--- config.mk ---
export PLATFORM = asap7
export DESIGN_NAME = communication_receive
export DESIGN_NICKNAME = d
export VERILOG_FILES = /design/src/rtl/communication_receive.sv
export SDC_FILE = /design/constraint.sdc
export NUM_CORES = 1
export LEC_CHECK = 0
export ABC_AREA = 1
export BUFFER_PORTS_ARGS = -buffer_cell BUFx4_ASAP7_75t_R
export CORE_MARGIN = 1.2
export CORE_UTILIZATION = 45
export CORNER = WC
export CTS_CLUSTER_SIZE = 14
export DETAILED_ROUTE_END_ITERATION = 8
export MAX_ROUTING_LAYER = M5
export PLACE_DENSITY = 0.66
export SYNTH_ARGS = -nofsm -noshare
export SYNTH_HDL_FRONTEND = slang
export SYNTH_SLANG_ARGS = --single-unit
export TNS_END_PERCENT = 10
--- constraint.sdc ---
# times in ps, capacitances in fF
create_clock -name clk1 -period 910 [get_ports clk1]
set_input_delay 136.5 -clock clk1 [delete_from_list [all_inputs] [get_ports clk1]]
set_output_delay 136.5 -clock clk1 [all_outputs]
set_load 1 [all_outputs]
--- src/rtl/communication_receive.sv ---
// communication_receive: serial frame receiver with one-entry holding register and valid/ack handshake.
// Optional even-parity checking is enabled by defining COMM_RECV_PARITY_EN.
module communication_receive #(
    parameter int DATA_W = 8
) (
    input  logic              clk1,
    input  logic              rst,
    input  logic              rd,
    input  logic              rec_en,
    input  logic              rec_ack,
    output logic [DATA_W-1:0] rec_data,
    output logic              rec_valid,
    output logic              parity_err,
    output logic              frame_err,
    output logic              overrun,
    output logic              finish_send
);
    localparam int CW = $clog2(DATA_W);

    typedef enum logic [1:0] {IDLE, DATA, PARITY, STOP} state_t;

    state_t            state;
    logic [CW-1:0]     cnt;
    logic [DATA_W-1:0] shift;
`ifdef COMM_RECV_PARITY_EN
    logic              x;
    logic              pbad;
`else
    assign parity_err = 1'b0;
`endif

    always_ff @(posedge clk1) begin
        if (rst) begin
            state       <= IDLE;
            cnt         <= '0;
            shift       <= '0;
            rec_data    <= '0;
            rec_valid   <= 1'b0;
            frame_err   <= 1'b0;
            overrun     <= 1'b0;
            finish_send <= 1'b0;
`ifdef COMM_RECV_PARITY_EN
            x           <= 1'b0;
            pbad        <= 1'b0;
            parity_err  <= 1'b0;
`endif
        end else begin
            finish_send <= rec_en && state == IDLE && !rec_valid;
            // a load in STOP below overrides this release
            if (rec_ack && rec_valid)
                rec_valid <= 1'b0;
            if (!rec_en)
                state <= IDLE;
            else
                case (state)
                    IDLE: if (!rd) begin
                        cnt   <= '0;
                        shift <= '0;
                        state <= DATA;
`ifdef COMM_RECV_PARITY_EN
                        x     <= 1'b0;
`endif
                    end
                    DATA: begin
                        shift[cnt] <= rd;
                        cnt        <= cnt + 1'b1;
                        state      <= cnt == CW'(DATA_W - 1) ? PARITY : DATA;
`ifdef COMM_RECV_PARITY_EN
                        x          <= x ^ rd;
`endif
                    end
                    PARITY: begin
                        state <= STOP;
`ifdef COMM_RECV_PARITY_EN
                        pbad  <= rd ^ x;
`endif
                    end
                    default: begin
                        state <= IDLE;
                        if (!rec_valid || rec_ack) begin
                            rec_data   <= shift;
                            rec_valid  <= 1'b1;
                            frame_err  <= !rd;
`ifdef COMM_RECV_PARITY_EN
                            parity_err <= pbad;
`endif
                        end else
                            overrun <= 1'b1;
                    end
                endcase
        end
    end
endmodule

--- asap7_excerpts/config.mk ---
# Excerpt of asap7/config.mk
# A value set with ?= is a default, which the design's own settings replace.
export DONT_USE_CELLS          = *x1p*_ASAP7* *xp*_ASAP7*
export DONT_USE_CELLS          += SDF* ICG*
export IO_PLACER_H             ?= M4
export IO_PLACER_V             ?= M5
export MIN_ROUTING_LAYER       ?= M2
export MIN_CLK_ROUTING_LAYER   ?= M4
export MAX_ROUTING_LAYER       ?= M7
--- asap7_excerpts/tech.lef ---
# Excerpt of asap7/lef/asap7_tech_1x_201209.lef
LAYER M2
  TYPE ROUTING ;
  DIRECTION HORIZONTAL ;
  WIDTH 0.018 ;
  PITCH 0.045 0.036 ;
END M2
LAYER M3
  TYPE ROUTING ;
  DIRECTION VERTICAL ;
  PITCH 0.036 ;
  WIDTH 0.018 ;
END M3
LAYER M4
  TYPE ROUTING ;
  DIRECTION HORIZONTAL ;
  PITCH 0.048 ;
  WIDTH 0.024 ;
END M4
LAYER M5
  TYPE ROUTING ;
  DIRECTION VERTICAL ;
  PITCH 0.048 ;
  WIDTH 0.024 ;
END M5
LAYER M6
  TYPE ROUTING ;
  DIRECTION HORIZONTAL ;
  PITCH 0.064 ;
  WIDTH 0.032 ;
END M6
LAYER M7
  TYPE ROUTING ;
  DIRECTION VERTICAL ;
  PITCH 0.064 ;
  WIDTH 0.032 ;
  TYPE ROUTING ;
  DIRECTION VERTICAL ;
END M7
# Excerpt of asap7/lef/asap7sc7p5t_28_R_1x_220121a.lef
SITE asap7sc7p5t
  CLASS CORE ;
  SIZE 0.054 BY 0.270 ;
END asap7sc7p5t
--- asap7_excerpts/setRC.tcl ---
# Excerpt of asap7/setRC.tcl
# Resistance in kohm and capacitance in fF, per um of wire. Final timing uses extracted values instead.
set_layer_rc -layer M2 -resistance 4.62311E-02 -capacitance 1.84542E-01
set_layer_rc -layer M3 -resistance 3.63251E-02 -capacitance 1.53955E-01
set_layer_rc -layer M4 -resistance 2.03083E-02 -capacitance 1.89434E-01
set_layer_rc -layer M5 -resistance 1.93005E-02 -capacitance 1.71593E-01
set_layer_rc -layer M6 -resistance 1.18619E-02 -capacitance 1.76146E-01
set_layer_rc -layer M7 -resistance 1.25311E-02 -capacitance 1.47030E-01
set_wire_rc -signal -resistance 3.23151E-02 -capacitance 1.73323E-01
set_wire_rc -clock -resistance 5.13971E-02 -capacitance 1.44549E-01
--- asap7_excerpts/cells.lib ---
/* Excerpt of the cell library that the flow read, with its values unchanged. It holds, for a
   selection of cell families, the type with the most instances after synthesis. It also covers part
   of the worst setup path after layout. Some of that path's arcs have their delay table, with only
   the index points near the path's slews and loads. The other tables are samples, cut to their
   first index points. Units and nominal conditions, the same in each file, are given once. Other
   cells, attributes and tables are omitted. */
/* asap7/lib/NLDM/asap7sc7p5t_AO_RVT_SS_nldm_211120.lib.gz */
library (asap7sc7p5t_AO_RVT_SS_nldm_211120) {
  delay_model : table_lookup;
  capacitive_load_unit (1,ff);
  leakage_power_unit : "1pW";
  time_unit : "1ps";
  voltage_unit : "1V";
  nom_temperature : 100;
  nom_voltage : 0.63;
  operating_conditions (PVT_0P63V_100C) {
    process : 1;
    temperature : 100;
    voltage : 0.63;
  }
  power_lut_template (power_template_7x7_x1) {
    variable_1 : input_transition_time;
    variable_2 : total_output_net_capacitance;
  }
  cell (AOI21x1_ASAP7_75t_R) {
    area : 0.11664;
    leakage_power () {
      value : 1808.77;
    }
    pin (Y) {
      direction : output;
      function : "(!A1 * !B) + (!A2 * !B)";
      internal_power () {
        related_pin : "B";
        when : "(!A1 * !A2)";
        rise_power (power_template_7x7_x1) {
          index_1 ("5, 10");
          index_2 ("0.36, 0.72");
          values ( \
            "0.200652, 0.203109", \
            "0.197194, 0.198497" \
          );
        }
      }
    }
    pin (A1) {
      direction : input;
      capacitance : 1.02945;
    }
    pin (A2) {
      direction : input;
      capacitance : 0.885352;
    }
    pin (B) {
      direction : input;
      capacitance : 1.06635;
    }
  }
}
/* asap7/lib/NLDM/asap7sc7p5t_INVBUF_RVT_SS_nldm_220122.lib.gz */
library (asap7sc7p5t_INVBUF_RVT_SS_nldm_211120) {
  cell (INVx1_ASAP7_75t_R) {
    area : 0.04374;
    leakage_power () {
      value : 707.158;
    }
    pin (Y) {
      direction : output;
      function : "!A";
    }
    pin (A) {
      direction : input;
      capacitance : 0.578766;
    }
  }
}
/* asap7/lib/NLDM/asap7sc7p5t_OA_RVT_SS_nldm_211120.lib.gz */
library (asap7sc7p5t_OA_RVT_SS_nldm_211120) {
  lu_table_template (delay_template_7x7_x1) {
    variable_1 : input_net_transition;
    variable_2 : total_output_net_capacitance;
  }
  cell (OAI21x1_ASAP7_75t_R) {
    area : 0.11664;
    leakage_power () {
      value : 1909.21;
    }
    pin (Y) {
      direction : output;
      function : "(!A1 * !A2) + (!B)";
      timing () {
        related_pin : "A2";
        timing_sense : negative_unate;
        timing_type : combinational;
        cell_rise (delay_template_7x7_x1) {
          index_1 ("20, 40, 80");
          index_2 ("11.52, 23.04");
          values ( \
            "87.5827, 160.341", \
            "92.663, 165.4", \
            "102.907, 175.657" \
          );
        }
      }
    }
    pin (A1) {
      direction : input;
      capacitance : 1.02824;
    }
    pin (A2) {
      direction : input;
      capacitance : 0.874367;
    }
    pin (B) {
      direction : input;
      capacitance : 1.16756;
    }
  }
}
/* asap7/lib/NLDM/asap7sc7p5t_SEQ_RVT_SS_nldm_220123.lib */
library (asap7sc7p5t_SEQ_RVT_SS_nldm_220123) {
  lu_table_template (delay_template_7x7) {
    variable_1 : input_net_transition;
    variable_2 : total_output_net_capacitance;
  }
  power_lut_template (passive_power_template_7x1) {
    variable_1 : input_transition_time;
  }
  cell (DFFHQNx1_ASAP7_75t_R) {
    area : 0.2916;
    leakage_power () {
      value : 3148.24;
    }
    pin (QN) {
      direction : output;
      function : "IQN";
      timing () {
        related_pin : "CLK";
        timing_sense : non_unate;
        timing_type : rising_edge;
        cell_rise (delay_template_7x7) {
          index_1 ("40, 80, 160");
          index_2 ("11.52, 23.04, 46.08");
          values ( \
            "160.434, 234.392, 381.591", \
            "170.79, 244.732, 391.961", \
            "185.513, 259.439, 406.666" \
          );
        }
      }
    }
    pin (CLK) {
      direction : input;
      capacitance : 0.446638;
      internal_power () {
        when : "(!D * !QN)";
        fall_power (passive_power_template_7x1) {
          index_1 ("5, 10");
          values ( \
            "0.451302, 0.449199" \
          );
        }
      }
    }
    pin (D) {
      direction : input;
      capacitance : 0.524726;
    }
    ff (IQN,IQNN) {
      clocked_on : "CLK";
      next_state : "!D";
    }
  }
}
/* asap7/lib/NLDM/asap7sc7p5t_SIMPLE_RVT_SS_nldm_211120.lib.gz */
library (asap7sc7p5t_SIMPLE_RVT_SS_nldm_211120) {
  lu_table_template (delay_template_7x7_x1) {
    variable_1 : input_net_transition;
    variable_2 : total_output_net_capacitance;
  }
  cell (NAND2x2_ASAP7_75t_R) {
    area : 0.1458;
    pin (Y) {
      direction : output;
      function : "(!A) + (!B)";
      timing () {
        related_pin : "B";
        timing_sense : negative_unate;
        timing_type : combinational;
        cell_fall (delay_template_7x7_x1) {
          index_1 ("80, 160, 320");
          index_2 ("1.44, 2.88, 5.76");
          values ( \
            "22.7876, 29.7979, 40.5806", \
            "28.6457, 38.2814, 53.3869", \
            "35.0724, 48.1338, 69.0959" \
          );
        }
      }
    }
    pin (A) {
      direction : input;
      capacitance : 1.79122;
    }
    pin (B) {
      direction : input;
      capacitance : 1.91095;
    }
  }
  cell (NOR2x1_ASAP7_75t_R) {
    area : 0.08748;
    pin (Y) {
      direction : output;
      function : "(!A * !B)";
      timing () {
        related_pin : "A";
        timing_sense : negative_unate;
        timing_type : combinational;
        cell_rise (delay_template_7x7_x1) {
          index_1 ("20, 40, 80");
          index_2 ("0.72, 1.44, 2.88");
          values ( \
            "18.4022, 23.1218, 32.4145", \
            "22.2957, 27.9085, 37.6717", \
            "26.8562, 33.9783, 45.6601" \
          );
        }
        cell_fall (delay_template_7x7_x1) {
          index_1 ("80, 160, 320");
          index_2 ("0.72, 1.44");
          values ( \
            "32.5823, 38.8807", \
            "45.3184, 54.0087", \
            "63.9678, 75.7201" \
          );
        }
      }
    }
    pin (A) {
      direction : input;
      capacitance : 0.940205;
    }
    pin (B) {
      direction : input;
      capacitance : 0.955654;
    }
  }
}
Cells and area after synthesis, for the excerpt's cell types.
Instances and area: AOI21x1 (count 29, total area 3.383 um2); INVx1 (count 29, total area 1.268 um2); DFFHQNx1 (count 25, total area 7.290 um2); OAI21x1 (count 20, total area 2.333 um2); NOR2x1 (count 8, total area 0.700 um2); NAND2x2 (count 3, total area 0.437 um2); other types (16) (count 43, total area 5.395 um2); total (count 157, total area 20.806 um2).

Cell delays on the worst setup path of the routed design. Loads are pin plus wire capacitance. Wire resistance can move a delay away from a plain table lookup.

Kind: flip-flop to flip-flop. Clock arrival at the launching flip-flop: 72.5 ps.

Arcs: DFFHQNx1 (arc CLK to QN, edge in and out rise to rise, wire delay to the input 0.0 ps, input slew 64.3 ps, output load 14.41 fF, arc delay 184.3 ps); NAND2x2 (arc B to Y, edge in and out rise to fall, wire delay to the input 1.0 ps, input slew 225.4 ps, output load 1.67 fF, arc delay 33.0 ps); OAI21x1 (arc A2 to Y, edge in and out fall to rise, wire delay to the input 0.1 ps, input slew 47.7 ps, output load 14.88 fF, arc delay 114.8 ps); NOR2x1 (arc A to Y, edge in and out rise to fall, wire delay to the input 2.7 ps, input slew 228.9 ps, output load 1.18 fF, arc delay 59.7 ps); NOR2x1 (arc A to Y, edge in and out fall to rise, wire delay to the input 0.1 ps, input slew 60.2 ps, output load 0.61 fF, arc delay 23.6 ps).

Data arrival time: 492.0 ps. Data required time: 964.1 ps. Setup slack: 472.1 ps.

==> results.py <==
metrics = {
    "run_status": {
        "status": "completed",
    },
    "placement": {
        "dp.cells": 213,
        "placed_cell_area_um2": 22.8,
        "dpl.hpwl_um": 240,
        "gp_congestion": 0.511,
        "dp_slack_ps": 425,
        "io_buffers": 16,
    },
    "timing": {
        "max_freq_mhz": 2280,
        "rsz0062_at_grt": "false",
        "fin_crit_sh": 0.481,
        "period_needed_ps": 438,
        "worstMarginPinSlew_ps": 229,
        "fin_ws_ps": 472,
        "finalMaxSlewViolations": 0,
        "hold_slack_ps": 91.6,
        "clock_skew_ps": 7.42,
        "relSlewSlack": 0.285,
        "setup_viol": 0,
        "fin_tns_setup_ps": 0,
        "hold_violations": 0,
    },
    "cts": {
        "cts_tree": "done",
        "cts_max_level": 1,
        "cts_root_buf": "BUFx2",
        "ctsHoldBuffers": 0,
        "path_clk_slew_ps": 64,
        "clk_latency_ps": 73,
        "cts_buffers": 3,
        "post-cts-setup-buffer-count": 0,
        "post_cts_resized": 0,
        "cts.sinks": 25,
        "clockBufferDepth": 2,
    },
    "floorplan": {
        "die_area_um2": 84.6,
        "die_h_um": 9.20,
        "initial_utilization": 0.476,
        "die_w_um": 9.20,
        "ios": 18,
        "core_um2": 43.7,
        "rows": 24,
    },
    "final_layout": {
        "layout-drive-gt1-share": 0.201,
        "fillers": 251,
        "final_area_um2": 23.1,
        "fin_nets": 175,
        "syn_to_final_growth_pct": 11.1,
        "antennaDiodeCount": 0,
        "finish.utilization": 0.529,
        "instances_no_fill": 217,
    },
    "setup_path": {
        "worst-r2r-setup-slack_ps": 472,
        "endpoint_kind": "register",
        "worstRegToRegCells": 4,
        "worstPathArrival_ps": 492,
        "critPathMaxFanout": 14,
        "cp-start-kind": "register",
        "crit_required_ps": 964,
        "crit_type": "reg -> reg",
    },
    "worst_hold_path": {
        "hold_path_class": "reg -> reg",
        "whs_path_depth": 3,
    },
    "power": {
        "leakagePower_nw": 273,
        "p_per_area_mw_per_mm2": 1860,
        "irDropWorstVdd_mv": 0.623,
        "fin_total_pwr_uw": 42.9,
    },
    "logic_synthesis": {
        "synth_cell_types": 22,
        "yosys_warnings": 1,
        "synth-seq-cells": 25,
        "postSynthAreaPerCell_um2": 0.133,
        "synth_nets": 162,
        "netlist_instances": 157,
        "ys_seq_area_frac": 0.350,
        "synth.cell_area_um2": 20.8,
    },
    "detailed_routing": {
        "ant_nets": 0,
        "first_iter_violations": 27,
        "vias": 1241,
        "first_pass_iters": 2,
        "wl_per_cell_um": 1.37,
        "wl_m4_um": 9,
        "totalWireLength_um": 298,
        "vias_per_cell": 5.72,
        "wl_m2_um": 132,
        "route.detailed.drc": 0,
        "m3_length_um": 142,
    },
    "grt": {
        "grt_max_degree": 20,
        "grt_pass1_wl_um": 522,
        "grt_pass1_vias": 1197,
        "gr-total-overflow": 0,
        "grt_usage": 0.0589,
    },
    "flow_run": {
        "maxCapViolCount": 0,
    },
}
-- final timing paths --
kind	startpoint	endpoint
worst min register to register	frame_err$_SDFFE_PP0P_	frame_err$_SDFFE_PP0P_
worst max-delay path	state[0]$_SDFFE_PP0P_	cnt[1]$_SDFFE_PP0P_
worst max register to register	state[0]$_SDFFE_PP0P_	cnt[1]$_SDFFE_PP0P_
worst min-delay path	frame_err$_SDFFE_PP0P_	frame_err$_SDFFE_PP0P_
-- critical path, stage by stage (launching register included) --
cell	delay, ps
DFFHQNx1	184
NAND2x2	33
OAI21x1	115
NOR2x1	60
NOR2x1	24
-- cell usage after synthesis (all sizes together) --
cell type	n	area, um2
AND4	1	0.117
OR3	1	0.0875
BUF	8	1.01
NAND3	16	2.57
AOI21	29	3.38
OA21	2	0.204
TIELO	1	0.0437
NOR2	10	0.991
NAND2	6	0.700
NOR3	1	0.160
AND2	4	0.350
AO21	2	0.175
INV	31	1.40
OAI21	20	2.33
DFFHQN	25	7.29
-- area by class of cell --
cell class / instances / area [um2] / area share
multi-input cells: 92 / 11.1 / 0.479
flip-flops and latches: 25 / 7.29 / 0.315
repair buffers: 16 / 1.63 / 0.0706
inverters: 31 / 1.40 / 0.0605
well taps: 48 / 1.40 / 0.0605
clock buffers: 4 / 0.292 / 0.0126
tie cells: 1 / 0.0437 / 0.00189
-- cells by family after synthesis --
family,after synthesis,synth area share
buffers and inverters,39,0.116
other,1,0.00210
flip-flops,25,0.350
AO/OA/AOI/OAI,53,0.293
AND/OR/NAND/NOR,39,0.239
-- routing by layer --
metal | part of all wire | GRT usage
M7 | 0 | -
M6 | 0 | -
M2 | 0.44 | 0.102
M4 | 0.030 | 0.0113
M5 | 0.044 | 0.0167
M3 | 0.48 | 0.0892
-- state kept, by name, indices dropped and copies added (netlist names) --
register,flops
finish_send,1
overrun,1
shift,8
cnt,3
rec_data,8
frame_err,1
state,2
rec_valid,1
-- report_power, final --
| part | switching [mW] | leakage, nW | internal (mW) | total (mW) |
|---|---|---|---|---|
| sequential | 0.000687 | 63.6 | 0.0259 | 0.0266 |
| combinational | 0.00332 | 206 | 0.00162 | 0.00515 |
| clock | 0.00762 | 3.77 | 0.00350 | 0.0111 |
-- placed cells by master, fill, tap and decap left out --
| cell type | instances |
|---|---|
| AND4x2 | 1 |
| OA21x2 | 2 |
| INVx2 | 1 |
| NAND2x1 | 3 |
| AOI21x1 | 29 |
| NOR2x2 | 2 |
| DFFHQNx1 | 25 |
| NOR2x1 | 8 |
| AND2x2 | 4 |
| BUFx4 | 16 |
| OR3x1 | 1 |
| AO21x1 | 2 |
| BUFx2 | 4 |
| TIELOx1 | 1 |
| INVx3 | 1 |
| OAI21x1 | 20 |
| INVx1 | 29 |
| NAND2x2 | 3 |
| NAND3x1 | 16 |
| NOR3x1 | 1 |
Note: power is estimated with default switching activity, not from simulation.
